This design was run with a modified .lib file in place of the original IHP SG13G2 PDK's. Gate delays, capacitances and power were changed (see the excerpt below), so these are not the results of the original IHP SG13G2. The PDK's .lef, .gds and wire RC files are unchanged.

<file path="src/rtl/mux_n_reg_if.sv">
// mux_n_reg_if: handshake bundle for mux_n_reg.
// The upstream producers and downstream consumer sit on the master side.
// The mux itself sits on the slave side.
interface mux_n_reg_if #(
  parameter int W    = 5,
  parameter int N    = 4,
  parameter int SELW = 2
);
  logic [N*W-1:0]  in_data;
  logic [N-1:0]    in_valid;
  logic [N-1:0]    in_ready;
  logic [SELW-1:0] sel;
  logic [W-1:0]    out_data;
  logic [SELW-1:0] out_ch;
  logic            out_valid;
  logic            out_ready;

  modport master (
    output in_data, in_valid, sel, out_ready,
    input  in_ready, out_data, out_ch, out_valid
  );

  modport slave (
    input  in_data, in_valid, sel, out_ready,
    output in_ready, out_data, out_ch, out_valid
  );
endinterface

</file>
<file path="src/rtl/mux_n_reg.sv">
// mux_n_reg: N-channel, W-bit multiplexer with a one-word output register.
// Every input and the output use a valid/ready handshake.
// Defining MUX_N_REG_RR_EN replaces the external sel with a round-robin
// arbiter over the valid channels. The default build uses sel directly.
module mux_n_reg #(
  parameter int W    = 5,
  parameter int N    = 4,
  parameter int SELW = 2
) (
  input logic        clk,
  input logic        rst,
  mux_n_reg_if.slave bus
);

  logic [W-1:0]    data_q;
  logic [SELW-1:0] ch_q;
  logic            valid_q;

  logic [SELW-1:0] grant;
  logic            grant_vld;
  logic            can_load;
  logic [N-1:0]    ready_vec;
  logic [W-1:0]    word;
  logic            accept;

  // The register can take a new word when empty or while its word leaves.
  assign can_load = !valid_q | bus.out_ready;

  // Steer the granted channel's word and raise only that channel's ready.
  always_comb begin
    // NOTE: every output gets a default first so no path leaves it unassigned (no latch).
    word      = '0;
    ready_vec = '0;
    for (int i = 0; i < N; i++) begin
      if (grant_vld && int'(grant) == i) begin
        word         = bus.in_data[i*W +: W];
        ready_vec[i] = can_load;
      end
    end
  end

  assign accept       = |(ready_vec & bus.in_valid);
  assign bus.in_ready = ready_vec;

  // Load on accept (also covers pop+accept), drop valid on a bare pop.
  always_ff @(posedge clk or posedge rst) begin
    // NOTE: sequential state uses non-blocking assignments so all registers update together.
    if (rst) begin
      data_q  <= '0;
      ch_q    <= '0;
      valid_q <= 1'b0;
    end else if (accept) begin
      data_q  <= word;
      ch_q    <= grant;
      valid_q <= 1'b1;
    end else if (valid_q && bus.out_ready) begin
      valid_q <= 1'b0;
    end
  end

  assign bus.out_data  = data_q;
  assign bus.out_ch    = ch_q;
  assign bus.out_valid = valid_q;

`ifdef MUX_N_REG_RR_EN
  logic [SELW-1:0] rr_ptr;
  logic [N-1:0]    rot;

  // Rotate the valids so bit 0 is the channel right after the last winner.
  // When rr_ptr+1 equals N, the shift by N is the same as no rotation.
  assign rot = N'({bus.in_valid, bus.in_valid} >> (rr_ptr + SELW'(1)));

  // Grant the nearest valid channel after rr_ptr, cyclically.
  always_comb begin
    grant     = '0;
    grant_vld = 1'b0;
    for (int j = N - 1; j >= 0; j--) begin
      if (rot[j]) begin
        grant_vld = 1'b1;
        grant     = SELW'((int'(rr_ptr) + 1 + j) % N);
      end
    end
  end

  // Remember the last winner; it gets lowest priority next time.
  always_ff @(posedge clk or posedge rst) begin
    if (rst) begin
      rr_ptr <= SELW'(N - 1);
    end else if (accept) begin
      rr_ptr <= grant;
    end
  end
`else
  // Fixed select: a value of N or more selects nothing.
  always_comb begin
    grant     = bus.sel;
    grant_vld = (int'(bus.sel) < N);
  end
`endif

endmodule

</file>
<file path="src/flat_wrapper.sv">
// flat-port wrapper written by rule: the top's interface ports become plain ports
module mux_n_reg_flat 
#(
  parameter int W    = 5,
  parameter int N    = 4,
  parameter int SELW = 2
)
  (clk, rst, bus_in_data, bus_in_valid, bus_sel, bus_out_ready, bus_in_ready, bus_out_data, bus_out_ch, bus_out_valid);
  mux_n_reg_if #(.W(W), .N(N), .SELW(SELW)) bus_i ();
  input logic clk;
  input logic rst;
  input wire logic [$bits(bus_i.in_data)-1:0] bus_in_data;
  input wire logic [$bits(bus_i.in_valid)-1:0] bus_in_valid;
  input wire logic [$bits(bus_i.sel)-1:0] bus_sel;
  input wire logic [$bits(bus_i.out_ready)-1:0] bus_out_ready;
  output wire logic [$bits(bus_i.in_ready)-1:0] bus_in_ready;
  output wire logic [$bits(bus_i.out_data)-1:0] bus_out_data;
  output wire logic [$bits(bus_i.out_ch)-1:0] bus_out_ch;
  output wire logic [$bits(bus_i.out_valid)-1:0] bus_out_valid;
  assign bus_i.in_data = bus_in_data;
  assign bus_i.in_valid = bus_in_valid;
  assign bus_i.sel = bus_sel;
  assign bus_i.out_ready = bus_out_ready;
  assign bus_in_ready = bus_i.in_ready;
  assign bus_out_data = bus_i.out_data;
  assign bus_out_ch = bus_i.out_ch;
  assign bus_out_valid = bus_i.out_valid;
  mux_n_reg #(.W(W), .N(N), .SELW(SELW)) u_core (.clk(clk), .rst(rst), .bus(bus_i));
endmodule
</file>
<file path="config.mk">
export PLATFORM = ihp-sg13g2
export DESIGN_NAME = mux_n_reg_flat
export DESIGN_NICKNAME = d
export VERILOG_FILES = /design/src/rtl/mux_n_reg_if.sv /design/src/rtl/mux_n_reg.sv /design/src/flat_wrapper.sv
export SDC_FILE = /design/constraint.sdc
export NUM_CORES = 1
export LEC_CHECK = 0
export BUFFER_PORTS_ARGS = -buffer_cell sg13g2_buf_2
export CAP_MARGIN = 20
export CORE_AREA = 20 20 83 86
export DETAILED_ROUTE_END_ITERATION = 10
export DIE_AREA = 0 0 103 106
export GPL_ROUTABILITY_DRIVEN = 0
export LIB_FILES = /design/modified/sg13g2_stdcell_typ_1p20V_25C.lib
export PLACE_DENSITY = 0.57
export SYNTH_ARGS = -nofsm -noshare
export SYNTH_HDL_FRONTEND = slang
export SYNTH_SLANG_ARGS = --single-unit
</file>
<file path="constraint.sdc">
create_clock -name clk -period 0.9 [get_ports clk]
set_input_delay 0.045 -clock clk [delete_from_list [all_inputs] [get_ports clk]]
set_output_delay 0.045 -clock clk [all_outputs]
set_load 0.005 [all_outputs]
</file>
<file path="ihp-sg13g2_excerpts/config.mk">
# Some lines of ihp-sg13g2/config.mk
# A value set with ?= is a default, which the design's own settings replace.
export DONT_USE_CELLS += \
sg13g2_lgcp_1 \
sg13g2_sighold \
sg13g2_slgcp_1 \
sg13g2_dfrbp_2
export IO_PLACER_V ?= Metal2
export IO_PLACER_H ?= Metal3
export MIN_ROUTING_LAYER    ?= Metal2
export MAX_ROUTING_LAYER    ?= Metal5
</file>
<file path="ihp-sg13g2_excerpts/tech.lef">
# Some lines of ihp-sg13g2/lef/sg13g2_tech.lef
LAYER Metal1
  TYPE ROUTING ;
  DIRECTION HORIZONTAL ;
  PITCH 0.42 ;
  WIDTH 0.16 ;
END Metal1
LAYER Metal2
  TYPE ROUTING ;
  DIRECTION VERTICAL ;
  PITCH 0.48 ;
  WIDTH 0.20 ;
END Metal2
LAYER Metal3
  TYPE ROUTING ;
  DIRECTION HORIZONTAL ;
  PITCH 0.42 ;
  WIDTH 0.20 ;
END Metal3
LAYER Metal4
  TYPE ROUTING ;
  DIRECTION VERTICAL ;
  PITCH 0.48 ;
  WIDTH 0.20 ;
END Metal4
LAYER Metal5
  TYPE ROUTING ;
  DIRECTION HORIZONTAL ;
  PITCH 0.42 ;
  WIDTH 0.20 ;
END Metal5
# Some lines of ihp-sg13g2/lef/sg13g2_stdcell.lef
SITE CoreSite
  CLASS CORE ;
  SIZE 0.48 BY 3.78 ;
END CoreSite
</file>
<file path="ihp-sg13g2_excerpts/setRC.tcl">
# Some lines of ihp-sg13g2/setRC.tcl
# kohm/um and pF/um, for estimates until the routed wires are extracted.
set_layer_rc -layer Metal2 -resistance 2.53519E-03 -capacitance 1.69121E-04
set_layer_rc -layer Metal3 -resistance 1.54329E-03 -capacitance 1.82832E-04
set_layer_rc -layer Metal4 -resistance 6.31424E-04 -capacitance 1.66454E-04
set_layer_rc -layer Metal5 -resistance 6.84051E-04 -capacitance 8.57431E-05
set_wire_rc -signal -resistance 2.07259E-03 -capacitance 1.73072E-04
set_wire_rc -clock -resistance 2.48603E-03 -capacitance 1.44812E-04
</file>
<file path="ihp-sg13g2_excerpts/modified/cells.lib">
/* modified .lib: these are not the original PDK's values */
/* An excerpt, not the whole library; the values are the modified ones that the flow read. It holds,
   for a selection of cell families, the type with the most total area after synthesis of the first
   run. Some cells of the worst setup path after synthesis of the first run are included. Delay
   tables are given for some arcs of that path, cut to the rows and columns near its slews and
   loads. Of an arc's conditions, only those that set its delay on the path are kept. Further tables
   are examples, with their first few index points only. Other cells, attributes and tables are
   omitted. */
/* /design/modified/sg13g2_stdcell_typ_1p20V_25C.lib (modified) */
library (sg13g2_stdcell_typ_1p20V_25C) {
  delay_model : table_lookup;
  capacitive_load_unit (1,pf);
  leakage_power_unit : "1pW";
  time_unit : "1ns";
  voltage_unit : "1V";
  nom_voltage : 1.2;
  power_lut_template (POWER_7x7ds1) {
    variable_1 : input_transition_time;
    variable_2 : total_output_net_capacitance;
  }
  lu_table_template (TIMING_DELAY_7x7ds1) {
    variable_1 : input_net_transition;
    variable_2 : total_output_net_capacitance;
  }
  power_lut_template (passive_POWER_7x1ds1) {
    variable_1 : input_transition_time;
  }
  cell (sg13g2_and3_1) {
    area : 12.7008;
    cell_leakage_power : 236.126;
    pin (X) {
      direction : "output";
      function : "(A*B*C)";
      timing () {
        related_pin : "A";
        timing_sense : positive_unate;
        timing_type : combinational;
        cell_rise (TIMING_DELAY_7x7ds1) {
          index_1 ("0.0186, 0.0966, 0.174");
          index_2 ("0.001, 0.0234");
          values ( \
            "0.138447, 0.254882", \
            "0.187418, 0.30464", \
            "0.223067, 0.342653" \
          );
        }
      }
    }
    pin (A) {
      direction : "input";
      capacitance : 0.00197786;
    }
    pin (B) {
      direction : "input";
      capacitance : 0.00196124;
    }
    pin (C) {
      direction : "input";
      capacitance : 0.00196753;
    }
  }
  cell (sg13g2_buf_4) {
    area : 14.5152;
    cell_leakage_power : 350.848;
    pin (X) {
      direction : "output";
      function : "A";
      timing () {
        related_pin : "A";
        timing_sense : positive_unate;
        timing_type : combinational;
        cell_rise (TIMING_DELAY_7x7ds1) {
          index_1 ("0.0186, 0.0966, 0.174");
          index_2 ("0.001, 0.0936, 0.156");
          values ( \
            "0.0644851, 0.13329, 0.17335", \
            "0.102431, 0.172312, 0.212164", \
            "0.129283, 0.201414, 0.241112" \
          );
        }
      }
    }
    pin (A) {
      direction : "input";
      capacitance : 0.00318385;
    }
  }
  cell (sg13g2_dfrbpq_1) {
    area : 48.9888;
    cell_leakage_power : 520.726;
    pin (Q) {
      direction : "output";
      function : "IQ";
      timing () {
        related_pin : "CLK";
        timing_sense : non_unate;
        timing_type : rising_edge;
        cell_fall (TIMING_DELAY_7x7ds1) {
          index_1 ("0.0186, 0.0966");
          index_2 ("0.001, 0.0234");
          values ( \
            "0.132685, 0.179841", \
            "0.165029, 0.212294" \
          );
        }
      }
    }
    pin (CLK) {
      direction : "input";
      capacitance : 0.00207726;
      internal_power () {
        rise_power (passive_POWER_7x1ds1) {
          index_1 ("0.0186, 0.0966, 0.174");
          values ( \
            "0.0112677, 0.0108737, 0.0109006" \
          );
        }
      }
    }
    pin (D) {
      direction : "input";
      capacitance : 0.00106471;
    }
    pin (RESET_B) {
      direction : "input";
      capacitance : 0.00381499;
    }
    ff (IQ,IQN) {
      clear : "RESET_B'";
      clocked_on : "CLK";
      next_state : "D";
    }
  }
  cell (sg13g2_inv_1) {
    area : 5.4432;
    cell_leakage_power : 73.0837;
    pin (Y) {
      direction : "output";
      function : "!(A)";
      timing () {
        related_pin : "A";
        timing_sense : negative_unate;
        timing_type : combinational;
        cell_rise (TIMING_DELAY_7x7ds1) {
          index_1 ("0.0186, 0.0966");
          index_2 ("0.001, 0.0234");
          values ( \
            "0.0300245, 0.123949", \
            "0.0581568, 0.185973" \
          );
        }
      }
    }
    pin (A) {
      direction : "input";
      capacitance : 0.00295347;
    }
  }
  cell (sg13g2_mux2_1) {
    area : 18.144;
    pin (X) {
      direction : "output";
      function : "(!S*A0)+(S*A1)";
      timing () {
        related_pin : "S";
        timing_sense : negative_unate;
        timing_type : combinational;
        when : "(A0 * !A1)";
        cell_fall (TIMING_DELAY_7x7ds1) {
          index_1 ("0.0966, 0.174");
          index_2 ("0.001, 0.0234, 0.039");
          values ( \
            "0.154793, 0.214197, 0.246821", \
            "0.173939, 0.233238, 0.265996" \
          );
        }
      }
    }
    pin (A0) {
      direction : "input";
      capacitance : 0.00280836;
    }
    pin (A1) {
      direction : "input";
      capacitance : 0.00291346;
    }
    pin (S) {
      direction : "input";
      capacitance : 0.00510081;
    }
  }
  cell (sg13g2_mux4_1) {
    area : 38.1024;
    cell_leakage_power : 609.117;
    pin (X) {
      direction : "output";
      function : "(A0*(!S0*!S1))+(A1*(S0*!S1))+(A2*(!S0*S1))+(A3*(S0*S1))";
      internal_power () {
        related_pin : "S1";
        rise_power (POWER_7x7ds1) {
          index_1 ("0.0186, 0.0966");
          index_2 ("0.001, 0.0234, 0.039");
          values ( \
            "0.0075852, 0.00789038, 0.007937", \
            "0.00788447, 0.00825412, 0.00827839" \
          );
        }
      }
    }
    pin (A0) {
      direction : "input";
      capacitance : 0.00281022;
    }
    pin (A1) {
      direction : "input";
      capacitance : 0.00278734;
    }
    pin (A2) {
      direction : "input";
      capacitance : 0.00280886;
    }
    pin (A3) {
      direction : "input";
      capacitance : 0.00287124;
    }
    pin (S0) {
      direction : "input";
      capacitance : 0.00833127;
    }
    pin (S1) {
      direction : "input";
      capacitance : 0.00506823;
    }
  }
  cell (sg13g2_nand2_1) {
    area : 7.2576;
    cell_leakage_power : 151.929;
    pin (Y) {
      direction : "output";
      function : "!(A*B)";
      internal_power () {
        related_pin : "B";
        rise_power (POWER_7x7ds1) {
          index_1 ("0.0186, 0.0966, 0.174");
          index_2 ("0.001, 0.0234");
          values ( \
            "0.00239769, 0.00257904", \
            "0.00221017, 0.00241171", \
            "0.00235317, 0.00233591" \
          );
        }
      }
    }
    pin (A) {
      direction : "input";
      capacitance : 0.00308795;
    }
    pin (B) {
      direction : "input";
      capacitance : 0.00318659;
    }
  }
  cell (sg13g2_nand2_2) {
    area : 10.8864;
    pin (Y) {
      direction : "output";
      function : "!(A*B)";
      timing () {
        related_pin : "B";
        timing_sense : negative_unate;
        timing_type : combinational;
        cell_rise (TIMING_DELAY_7x7ds1) {
          index_1 ("0.0966, 0.174, 0.3294");
          index_2 ("0.001, 0.0468, 0.078");
          values ( \
            "0.0575518, 0.157535, 0.210382", \
            "0.0722153, 0.198294, 0.25678", \
            "0.0916389, 0.262326, 0.335309" \
          );
        }
      }
    }
    pin (A) {
      direction : "input";
      capacitance : 0.00598303;
    }
    pin (B) {
      direction : "input";
      capacitance : 0.00611305;
    }
  }
  cell (sg13g2_nand2b_2) {
    area : 14.5152;
    pin (Y) {
      direction : "output";
      function : "!(!A_N*B)";
      timing () {
        related_pin : "B";
        timing_sense : negative_unate;
        timing_type : combinational;
        cell_rise (TIMING_DELAY_7x7ds1) {
          index_1 ("0.0186, 0.0966, 0.174");
          index_2 ("0.001, 0.0468, 0.078");
          values ( \
            "0.0238873, 0.102081, 0.153178", \
            "0.0456262, 0.152494, 0.205381", \
            "0.0562003, 0.192108, 0.251345" \
          );
        }
      }
    }
    pin (A_N) {
      direction : "input";
      capacitance : 0.00235366;
    }
    pin (B) {
      direction : "input";
      capacitance : 0.00600876;
    }
  }
  cell (sg13g2_nand3b_1) {
    area : 12.7008;
    pin (Y) {
      direction : "output";
      function : "!(!A_N*B*C)";
      timing () {
        related_pin : "B";
        timing_sense : negative_unate;
        timing_type : combinational;
        cell_fall (TIMING_DELAY_7x7ds1) {
          index_1 ("0.0186, 0.0966");
          index_2 ("0.001, 0.0234");
          values ( \
            "0.0663532, 0.227056", \
            "0.0956129, 0.266608" \
          );
        }
      }
    }
    pin (A_N) {
      direction : "input";
      capacitance : 0.00237814;
    }
    pin (B) {
      direction : "input";
      capacitance : 0.00318121;
    }
    pin (C) {
      direction : "input";
      capacitance : 0.00319913;
    }
  }
  cell (sg13g2_nor2b_1) {
    area : 9.072;
    cell_leakage_power : 158.915;
    pin (Y) {
      direction : "output";
      function : "!(A+!B_N)";
      timing () {
        related_pin : "A";
        timing_sense : negative_unate;
        timing_type : combinational;
        cell_rise (TIMING_DELAY_7x7ds1) {
          index_1 ("0.0186, 0.0966");
          index_2 ("0.001, 0.0234");
          values ( \
            "0.0568684, 0.270622", \
            "0.0937891, 0.32741" \
          );
        }
      }
    }
    pin (A) {
      direction : "input";
      capacitance : 0.00286501;
    }
    pin (B_N) {
      direction : "input";
      capacitance : 0.00222061;
    }
  }
}
</file>
# results with the modified .lib
After elaboration in Yosys (flattened, before gate mapping):

Cells that the tools add are included.

* register bits after elaboration: 8
* bits of input ports: 29
* logic and storage cells: 23

* eq/ne operators: 3
* multiplexer cells: 10
* bitwise gates (word level): 2
* reduce and logical (&&, ||, !) cells: 5

Operators with widths (number)
* $mux 5: 4
* $mux 1: 6
* $and 4x4->4: 1
* $eq 2x2->1 const B: 2
* $reduce_or 4->1: 1
* $eq 2x1->1 const B: 1
* $logic_not 2->1: 1
* $reduce_bool 2->1: 1
* $logic_and 1x1->1: 1
* $logic_not 1->1: 1
* $or 1x1->1: 1

Logic depth before layout (Yosys ltp):

Gate-level depths: netlist of the first run.

* word-level depth: 6
* gate-level depth with buffers: 4
* depth with buffers taken out: 4

Worst setup path before layout of the first run:

OpenSTA, ideal clock, no wires.

* path kind: reg-to-reg
* start point: register u_core.valid_q (netlist: u_core.bus.out_valid)
* end point: register u_core.ch_q[1] (netlist: u_core.bus.out_ch[1])
* library setup time: 0.104 ns
* arrival: 0.673 ns
* data required time: 0.796 ns
* path slack: 0.123 ns
* cell stages (with the launch flop): 5
* buffers on the path: 0
* clock period less this slack: 0.777 ns
* cells stage by stage: dfrbpq_1 -> nand2b_2 -> nand3b_1 -> nand2_2 -> mux2_1

* longest elaborated chain between the ends: 5
* elaborated cells between the ends (all ways): 8

RTL lines
* start: declaration: RTL line mux_n_reg.sv:17 `logic valid_q;`
* start signal: assignment: RTL line mux_n_reg.sv:51 `valid_q <= 1'b0;`
* start signal: assignment: RTL line mux_n_reg.sv:55 `valid_q <= 1'b1;`
* start signal: assignment: RTL line mux_n_reg.sv:57 `valid_q <= 1'b0;`
* $logic_not 1->1 (*): RTL line mux_n_reg.sv:27 `assign can_load = !valid_q | bus.out_ready;`
* $or 1x1->1 (*): RTL line mux_n_reg.sv:27
* $mux 1: RTL line mux_n_reg.sv:35 `if (grant_vld && int'(grant) == i) begin`
* $and 4x4->4 (*): RTL line mux_n_reg.sv:42 `assign accept = |(ready_vec & bus.in_valid);`
* $reduce_or 4->1 (*): RTL line mux_n_reg.sv:42
* end signal: assignment: RTL line mux_n_reg.sv:54 `ch_q <= grant;`
* end: declaration: RTL line mux_n_reg.sv:16 `logic [SELW-1:0] ch_q;`

Mark *: on every way between the ends. The rest lies on a longest branch, timed or not.
A chain may end at the register's enable or synchronous reset.

Final worst setup path of the first run:

* start point: register u_core.valid_q (netlist: u_core.bus.out_valid)
* end point: output port bus_in_ready[0]

* longest elaborated chain between the ends: 3

RTL lines
* $logic_not 1->1: RTL line mux_n_reg.sv:27
* $or 1x1->1: RTL line mux_n_reg.sv:27
* $mux 1: RTL line mux_n_reg.sv:35
* end: declaration: RTL line flat_wrapper.sv:16 `output wire logic [$bits(bus_i.in_ready)-1:0] bus_in_ready;`

Every way passes these cells.

Cells and area after synthesis of the first run, for the excerpt's cell types:

Instances and area
* dfrbpq_1: number 8, total area 391.9 sq um
* mux4_1: number 5, total area 190.5 sq um
* mux2_1: number 8, total area 145.2 sq um
* nand2_1: number 3, total area 21.8 sq um
* nor2b_1: number 2, total area 18.1 sq um
* buf_4: number 1, total area 14.5 sq um
* nand2b_2: number 1, total area 14.5 sq um
* and3_1: number 1, total area 12.7 sq um
* nand3b_1: number 1, total area 12.7 sq um
* nand2_2: number 1, total area 10.9 sq um
* inv_1: number 1, total area 5.4 sq um
* other types (4): number 5, total area 41.7 sq um
* total: number 37, total area 880.0 sq um

Cell delays on the worst setup path before layout of the first run:

OpenSTA, ideal clock, no wires.

* path kind: reg-to-reg
* launch clock arrival: 0.0000 ns

Arcs
* dfrbpq_1: pins CLK to Q, edges rise to fall, input slew 0.0000 ns, output load 0.0109 pF, arc delay 0.1458 ns
* nand2b_2: pins B to Y, edges fall to rise, input slew 0.0369 ns, output load 0.0173 pF, arc delay 0.0592 ns
* nand3b_1: pins B to Y, edges rise to fall, input slew 0.0615 ns, output load 0.0120 pF, arc delay 0.1640 ns
* nand2_2: pins B to Y, edges fall to rise, input slew 0.1493 ns, output load 0.0309 pF, arc delay 0.1444 ns
* mux2_1: pins S to X, edges rise to fall, input slew 0.1145 ns, output load 0.0011 pF, arc delay 0.1594 ns

* arrival: 0.6728 ns
* data required time: 0.7958 ns
* path slack: 0.1229 ns

# results with the modified .lib
==> results of run 1 <==
[state kept, by name (all words and copies together), names as in the netlist]
name,count
u_core.bus.out_data,5
u_core.bus.out_ch,2
u_core.bus.out_valid,1
[where the power goes]
part           internal, W  switching (W)
sequential        0.000597      0.0000272
combinational     0.000165      0.0000872
clock            0.0000563      0.0000585
total             0.000819       0.000173
[synthesized netlist by cell type (all sizes together)]
library cell | instances | area share [%]
inv | 1 | 0.62
nand2 | 4 | 3.7
mux2 | 8 | 16
buf | 2 | 2.5
nand3b | 1 | 1.4
mux4 | 5 | 22
nor2b | 2 | 2.1
dfrbpq | 8 | 45
and3 | 1 | 1.4
and2 | 1 | 1.0
nor2 | 1 | 0.82
nand2b | 1 | 1.6
nand3 | 2 | 2.1
[through the flow]
stage | area (sq um) | worst slack [ns] | hold slack [ns] | total power [W]
after floorplan | 880.0 | 0.1229 | 0.1842 | 0.0007489
after global placement | 1257 | 0.1186 | 0.2564 | 0.0008736
after detailed placement | 1257 | 0.1012 | 0.2561 | 0.0008776
after CTS | 1288 | 0.01221 | 0.1977 | 0.0009942
after global routing | 1315 | 0.0001891 | 0.2251 | 0.001041
final | 1315 | 0.05560 | 0.2185 | 0.0009918
[path summary, 6_finish.rpt]
kind / to / cells after the start
max in group asynchronous: u_core.bus.out_ch[0] / 2
max: bus_in_ready[0] / 4
min in group asynchronous: u_core.bus.out_data[0] / 2
min: u_core.bus.out_data[1] / 3
min reg2reg: u_core.bus.out_ch[1] / 1
max reg2reg: u_core.bus.out_data[1] / 5
[metal layers]
layer	track usage [%]	routed length [um]	vias up
Metal3	6.517	1432	0
Metal4	0	0	0
Metal5	0	0	-
Metal1	-	-	247
Metal2	5.931	1028	176
[final cells by class]
cell class / count / area share, %
Inverter: 1 / 0.4138
Clock buffer: 3 / 2.069
Timing Repair Buffer: 48 / 32.00
Multi-Input combinational cell: 26 / 35.59
Sequential cell: 8 / 29.93
[cell families after synthesis]
kind of cell / count (synthesis)
mux: 13
simple gates: 13
flops: 8
buf+inv: 3
[worst reg2reg max path, stage delays in order (launching register included)]
cell	delay [ns]
dfrbpq_2	0.16
nand2b_2	0.05
buf_1	0.08
nand3b_1	0.13
nand2_2	0.15
mux2_1	0.17
[repair_timing]
item                                    4_1_cts  5_1_grt
setup buffers                                 0        3
resized for setup                             1        2
endpoints found under the setup margin        1        2
==> parameters.txt, run 1 <==
Parameter                              Value

Timing
  Worst slew margin relative to its limit    89.93%
  Shortest clock period the worst path allows after layout    0.8444 ns
  Max-slew violation count    0
  Setup Skew    0.0005830 ns
  Number of hold-slack violations in the final timing report    0
  Worst-margin pin slew    0.2525 ns
  Highest Clock Rate    1184 MHz
  Total negative setup slack    0 ns
  Setup violators final    0
  RSZ-0062 raised after global routing    false
  Number of max-fanout violations in the final report    0
  Final worst path period share    93.82%

Power and ir drop
  Max VDD drop    2790 uV
  P_leak    253.9 nW
  Power density of the placed cells    753.9 nW/um^2

Floorplan
  Die width    103 um
  Total Die Area    10,920 sq um
  Core Region    3774 sq um
  Number of well-tap cells placed    0
  Die H    106 um
  Number of placed I/O pins    41
  Row Count    16
  Initial core utilization    23.32%

Worst setup path
  Delay-heaviest family, CP    simple AND/OR/NAND/NOR gates
  Worst-case register-to-register setup slack    0.07 ns
  Crit path max fanout    4
  Buffers and inverters on the worst path    1
  Worst reg2reg path startpoint    u_core.bus.out_valid
  Crit path top cell by count    nor2b_2
  Critical path, cell by cell    nand2b_2 -> nor2b_2 -> nor2b_2 -> buf_2
  Kind of end point of the critical path    primary output
  CP arrival    0.80 ns
  CP max stage cell    nor2b_2
  Crit path required time    0.85 ns
  Kind of launch point of the worst setup path    register
  Crit. Startpoint    u_core.bus.out_valid
  Peak per-stage delay on the critical path    0.19 ns
  Worst setup path category    register to primary output

Synthesis
  XOR/XNOR share of the synthesized area    0%
  Simple-gate area share of the yosys netlist    14.23%
  Post-synthesis compound-gate area fraction    0%
  Register bit total from synthesis    8
  Total standard cell area after synthesis    880.0 sq um
  Mapped Avg Cell Area    23.78 sq um
  Mapped Nets    66
  Fraction of synthesized area in multiplexers    38.14%
  Total number of yosys warnings    1
  Portion of the post-synthesis area used by sequential elements    44.54%
  Dominant combinational cell family by area after synthesis    multiplexers
  Synthesized netlist cell count    37
  Number of distinct standard cells referenced by the synthesized netlist    15

Clock network
  Reg clk slew, reported paths    0.04 ns
  Quantity of hold-fixing buffers added after cts    0
  Number of buffers added by the clock tree synthesis step    3
  Cell chosen for the clock root    buf_2
  Clock tree sinks    8
  Clock H-tree levels    1
  TritonCTS clock tree    done
  Insertion delay of the later-clocked pin in the worst-skew pair    0.13 ns
  Maximum clock insertion buffer count    2

Finish
  Antenna diode instance count    0
  Area added between synthesis and finish    49.48%
  Final #Nets    117
  Final Non-Filler Cells    86
  Finished Core Util    34.86%
  Commonest cells after routing, fill and taps aside    buf_2, mux2_1, buf_1, dfrbpq_1, mux4_1
  Seq. cell area    393.7 sq um
  Layout cell share with drive strength beyond 1    55.81%
  Fill cell count    255
  Most common library cell in the layout ignoring fill and taps    buf_2
  Multi-input gate area    468.1 sq um

Run
  Max-capacitance violation count    0

Global routing
  First-pass GRT wire length    3463 um
  Via count of the first global-routing pass    507
  Total global routing overflow    0
  GRT Total Usage    3.150%
  Antenna violations before repair    0
  Maximum number of pins on one net before global-route repair    9

Route
  Routed via count divided by cell count    4.919
  Routed length per placed instance    28.62 um
  Aggregate routed wire length    2461 um
  Post-route ant nets    0
  Via Count    423
  Pre-Repair DR Iteration Count    3
  Initial drt markers    21
  Remaining design rule violation count    0

Place
  Number of buffers added on ports    40
  Post-detail-place hpwl    2144 um
  Placed cells    80

Worst hold path
  Worst hold path class    primary input to register
  Start point of the worst min-delay path    bus_in_data[11]

Run status
  Result of the run    finished clean
Note: power is estimated with default switching activity, not from simulation.
==> run 2: changes to the inputs <==
==> constraint.sdc (replaced) <==
create_clock -name clk -period 0.8 [get_ports clk]
set_input_delay 0.04 -clock clk [delete_from_list [all_inputs] [get_ports clk]]
set_output_delay 0.04 -clock clk [all_outputs]
set_load 0.005 [all_outputs]
# results with the modified .lib
==> run 2 against run 1 <==
Net effect:
- the flow now finishes with violations (setup timing)
- combinational power grew 15%
- sequential power rose by 12%
- hold slack lost 0.0063 ns
- die area unchanged
- utilization increased by 0.53 points
- critical path depth is the same
- count of clock-buffer cells in the layout stayed put
- final cell count rose by 2.3%
- largest cell class unchanged
- highest routed layer is now Metal4
==> parameters.txt, run 2 (synthesis gave the netlist of run 1 again) <==
Parameter                              Value

Floorplan
  Initial core utilization    23.32%
  Die H    106 um
  Total Die Area    10,920 sq um
  Row Count    16
  Number of well-tap cells placed    0
  Number of placed I/O pins    41
  Die width    103 um
  Core Region    3774 sq um

Route
  Post-route ant nets    0
  Initial drt markers    5
  Routed via count divided by cell count    5.068
  Aggregate routed wire length    2477 um
  Total Metal4 wirelength after detailed routing    18 um
  Wl on Metal2    1005 um
  Routed wl Metal3    1454 um
  Remaining design rule violation count    0
  Via Count    446
  Routed length per placed instance    28.15 um
  Pre-Repair DR Iteration Count    2

Worst setup path
  Critical path, cell by cell    nand2b_2 -> nor2b_2 -> nor2b_2 -> buf_2
  Crit path required time    0.76 ns
  Worst reg2reg path startpoint    u_core.bus.out_valid
  CP arrival    0.79 ns
  Kind of launch point of the worst setup path    register
  Crit path max fanout    5
  Kind of end point of the critical path    primary output
  Worst setup path category    register to primary output
  Peak per-stage delay on the critical path    0.18 ns
  CP max stage cell    nor2b_2
  Crit. Startpoint    u_core.bus.out_valid
  Crit path top cell by count    nor2b_2

Power and ir drop
  Flop pwr share    62.3%
  Max VDD drop    986.1 uV
  Internal power    0.0009248 W
  Portion of total power attributed to the clock network    12.0%
  Switching share of total power    17.76%
  Power density of the placed cells    842.4 nW/um^2
  P_sw    0.0001998 W
  Share of total power in combinational logic    25.7%
  P_leak    249.1 nW

Clock network
  Number of buffers added by the clock tree synthesis step    3
  Maximum clock insertion buffer count    2
  TritonCTS clock tree    done
  Insertion delay of the later-clocked pin in the worst-skew pair    0.13 ns
  Reg clk slew, reported paths    0.04 ns
  Clock H-tree levels    1
  Cell chosen for the clock root    buf_2
  Quantity of hold-fixing buffers added after cts    0
  Clock tree sinks    8

Timing
  Fin worst setup slack    -0.03337 ns
  Setup Skew    0.002274 ns
  Final worst path period share    104.2%
  Number of max-fanout violations in the final report    0
  Setup violators final    7
  RSZ-0062 raised after global routing    true
  Worst-margin pin slew    0.2564 ns
  Max-slew violation count    0
  Shortest clock period the worst path allows after layout    0.8334 ns
  Highest Clock Rate    1200 MHz
  Number of hold-slack violations in the final timing report    0
  Worst slew margin relative to its limit    89.77%

Place
  Post-detail-place hpwl    2129 um
  Worst-case setup slack after placement    -0.007139 ns
  Cell area reported after detailed placement    1259 sq um
  Number of buffers added on ports    40

Worst hold path
  Worst hold path class    primary input to register
  Start point of the worst min-delay path    bus_in_data[12]

Global routing
  GRT Total Usage    3.285%
  First-pass GRT wire length    3592 um
  Maximum number of pins on one net before global-route repair    9
  Via count of the first global-routing pass    526
  Antenna violations before repair    0
  Total global routing overflow    0

Finish
  Commonest cells after routing, fill and taps aside    buf_2, mux2_1, buf_1, dfrbpq_1, mux4_1
  Fill cell count    263
  Final #Nets    119
  Layout cell share with drive strength beyond 1    57.95%
  Antenna diode instance count    0
  Finished layout cell area    1335 sq um
  Most common library cell in the layout ignoring fill and taps    buf_2
  Area added between synthesis and finish    51.75%
  Largest register FFs    5

Run status
  Violations in the final reports    setup timing
  Result of the run    finished with violations

Run
  Max-capacitance violation count    0
## run 2: critical path: cells and delay by family, from the launching register on
kind	cells	cell delay, ns
DFF	1	0.16
and+or+nand+nor	3	0.41
buffers and inverters	1	0.08
## run 2: path summary, 6_finish.rpt
check	endpoint	slack (ns)	cells past startpoint
max	bus_in_ready[0]	-0.03	4
min	u_core.bus.out_data[2]	0.21	3
max reg2reg	u_core.bus.out_data[1]	-0.03	5
min reg2reg	u_core.bus.out_data[2]	0.27	1
max in group asynchronous	u_core.bus.out_data[2]	0.47	2
min in group asynchronous	u_core.bus.out_valid	0.30	2
## run 2: repair_timing
item                                    in CTS  in global routing
setup buffers                                5                  1
pin swaps                                    2                  1
resized for setup                            1                  4
endpoints found under the setup margin       8                 11
## run 2: routing by layer
| metal | track usage, % | part of all wire, % | up-vias |
|---|---|---|---|
| Metal1 | - | - | 250 |
| Metal5 | 0 | 0 | - |
| Metal2 | 6.851 | 41 | 194 |
| Metal4 | 0 | 0.73 | 0 |
| Metal3 | 6.320 | 59 | 2 |
## run 2: cell type report
type                       count  area [sq um]  area share (%)
clock buffer                   3         27.22           2.038
inverter                       1         5.443          0.4076
multi-input combinational     26         468.1           35.05
sequential                     8         393.7           29.48
timing repair buffer          50         440.9           33.02
## run 2: power by group through the flow
stage | logic, W | clock network, W | registers, W
6_report | 0.000289 | 0.000135 | 0.000701
5_1_grt | 0.000318 | 0.000152 | 0.000709
4_1_cts | 0.000293 | 0.000142 | 0.000700
3_5_place_dp | 0.000281 | 0 | 0.000705
3_3_place_gp | 0.000277 | 0 | 0.000706
2_1_floorplan | 0.000140 | 0 | 0.000703
## run 2: stage by stage
step | setup TNS, ns | hold slack, ns | util (%) | cells | total power (W)
2_1_floorplan | 0 | 0.1792 | - | 37 | 0.0008425
3_3_place_gp | 0 | 0.2499 | 33.37 | 80 | 0.0009830
3_5_place_dp | -0.03279 | 0.2504 | 33.37 | 80 | 0.0009865
4_1_cts | -0.2599 | 0.2069 | 35.14 | 88 | 0.001135
5_1_grt | -0.7853 | 0.2150 | 35.38 | 88 | 0.001178
6_report | -0.2207 | 0.2122 | 35.38 | 88 | 0.001125
==> run 3: changes to the inputs <==
--- a/config.mk
+++ b/config.mk
@@ -16,3 +16,4 @@
 export SYNTH_ARGS = -nofsm -noshare
 export SYNTH_HDL_FRONTEND = slang
 export SYNTH_SLANG_ARGS = --single-unit
+export TNS_END_PERCENT = 20
# results with the modified .lib
==> run 3 against run 2 <==
Net effect:
- the flow still finishes with violations (setup timing)
- utilization unchanged
- die area is the same
- register-to-register slack is essentially flat
- flip-flop and latch count unchanged
- highest routed layer unchanged
==> parameters.txt, run 3 (synthesis gave the netlist of run 1 again) <==
Parameter                              Value

Run status
  Result of the run    finished with violations
  Violations in the final reports    setup timing

Timing
  Shortest clock period the worst path allows after layout    0.8341 ns
  Worst-margin pin slew    0.2564 ns
  Highest Clock Rate    1199 MHz
  Number of max-fanout violations in the final report    0
  Worst slew margin relative to its limit    89.77%
  Tightest hold margin    0.2122 ns
  Setup Skew    0.002238 ns
  Fin worst setup slack    -0.03407 ns
  Setup violators final    7
  Number of hold-slack violations in the final timing report    0
  Final worst path period share    104.3%
  RSZ-0062 raised after global routing    true
  Max-slew violation count    0

Route
  Via Count    447
  Wl on Metal2    1012 um
  Pre-Repair DR Iteration Count    2
  Post-route ant nets    0
  Routed via count divided by cell count    5.080
  Routed length per placed instance    28.26 um
  Aggregate routed wire length    2487 um
  Total Metal4 wirelength after detailed routing    18 um
  Routed wl Metal3    1457 um
  Initial drt markers    5
  Remaining design rule violation count    0

Global routing
  Total global routing overflow    0
  GRT Total Usage    3.266%
  First-pass GRT wire length    3556 um
  Maximum number of pins on one net before global-route repair    9
  Antenna violations before repair    0
  Via count of the first global-routing pass    523

Floorplan
  Number of placed I/O pins    41
  Core Region    3774 sq um
  Number of well-tap cells placed    0
  Die H    106 um
  Die width    103 um
  Row Count    16
  Total Die Area    10,920 sq um
  Initial core utilization    23.32%

Power and ir drop
  Max VDD drop    986.5 uV
  Power density of the placed cells    842.3 nW/um^2
  P_leak    248.5 nW

Finish
  Finished layout cell area    1335 sq um
  Largest register FFs    5
  Most common library cell in the layout ignoring fill and taps    buf_2
  Antenna diode instance count    0
  Commonest cells after routing, fill and taps aside    buf_2, mux2_1, buf_1, dfrbpq_1, mux4_1
  Area added between synthesis and finish    51.75%
  Layout cell share with drive strength beyond 1    57.95%
  Finished Core Util    35.38%
  Final #Nets    119

Place
  Number of buffers added on ports    40
  Worst-case setup slack after placement    -0.007139 ns
  Post-detail-place hpwl    2129 um
  Cell area reported after detailed placement    1259 sq um

Worst setup path
  CP arrival    0.87 ns
  Worst setup path category    register to register
  Peak per-stage delay on the critical path    0.16 ns
  Crit path max fanout    6
  Kind of end point of the critical path    register
  Crit path required time    0.83 ns
  Critical path, cell by cell    nand2b_2 -> buf_1 -> nand3b_1 -> nand2_2 -> mux2_1
  CP max stage cell    dfrbpq_2
  Kind of launch point of the worst setup path    register
  Worst-case register-to-register setup slack    -0.03 ns

Clock network
  Insertion delay of the later-clocked pin in the worst-skew pair    0.13 ns
  Clock tree sinks    8
  Cell chosen for the clock root    buf_2
  Quantity of hold-fixing buffers added after cts    0
  TritonCTS clock tree    done
  Clock H-tree levels    1
  Reg clk slew, reported paths    0.04 ns
  Number of buffers added by the clock tree synthesis step    3
  Maximum clock insertion buffer count    2

Run
  Max-capacitance violation count    0

Worst hold path
  Worst hold path class    primary input to register
## run 3: cell counts in the layout (fill, tap and decap cells not counted)
Identical to the previous run, type by type.
## run 3: worst paths after layout
| kind | from | endpoint | depth (start not counted) |
|---|---|---|---|
| setup reg to reg | u_core.bus.out_valid | u_core.bus.out_data[1] | 5 |
| hold reg to reg | u_core.bus.out_data[2] | u_core.bus.out_data[2] | 1 |
| setup / recovery | u_core.bus.out_valid | u_core.bus.out_data[1] | 5 |
| max in group asynchronous | rst | u_core.bus.out_data[2] | 2 |
| min in group asynchronous | rst | u_core.bus.out_valid | 2 |
| hold / removal | bus_in_data[12] | u_core.bus.out_data[2] | 3 |
## run 3: power breakdown
part	total (W)	switching [W]	internal [W]
clock network	0.000135	0.0000709	0.0000634
registers	0.000701	0.0000293	0.000672
logic	0.000289	0.0000995	0.000190
## run 3: repair_timing
item,in CTS,in global routing
setup endpoints to repair,8,10
setup buffers,4,1
pin swaps,1,2
gates resized for setup,1,4
## run 3: final cells by class
| class | count | area (sq um) |
|---|---|---|
| clock buffers | 3 | 27.22 |
| fillers | 264 | 2439 |
| inverters | 1 | 5.443 |
| multi-input cells | 26 | 468.1 |
| flip-flops and latches | 8 | 393.7 |
| repair buffers | 50 | 440.9 |
## run 3: metal layers
layer,track usage [%],part of all wire (%),up-vias
Metal1,-,-,250
Metal2,6.805,41,195
Metal3,6.287,59,2
Metal4,0,0.72,0
Metal5,0,0,-
## run 3: worst max-delay path: cells and delay by family, from the launching register on
| family | cells | cell delay [ns] |
|---|---|---|
| simple gates | 3 | 0.34 |
| flops | 1 | 0.16 |
| buf+inv | 1 | 0.07 |
| mux | 1 | 0.16 |
## run 3: stage by stage
step | power, W | std cells | setup TNS (ns)
floorplan | 0.0008425 | 37 | 0
global placement | 0.0009830 | 80 | 0
detailed placement | 0.0009865 | 80 | -0.03279
CTS | 0.001134 | 87 | -0.3110
global route | 0.001178 | 88 | -0.7853
finish | 0.001125 | 88 | -0.2259
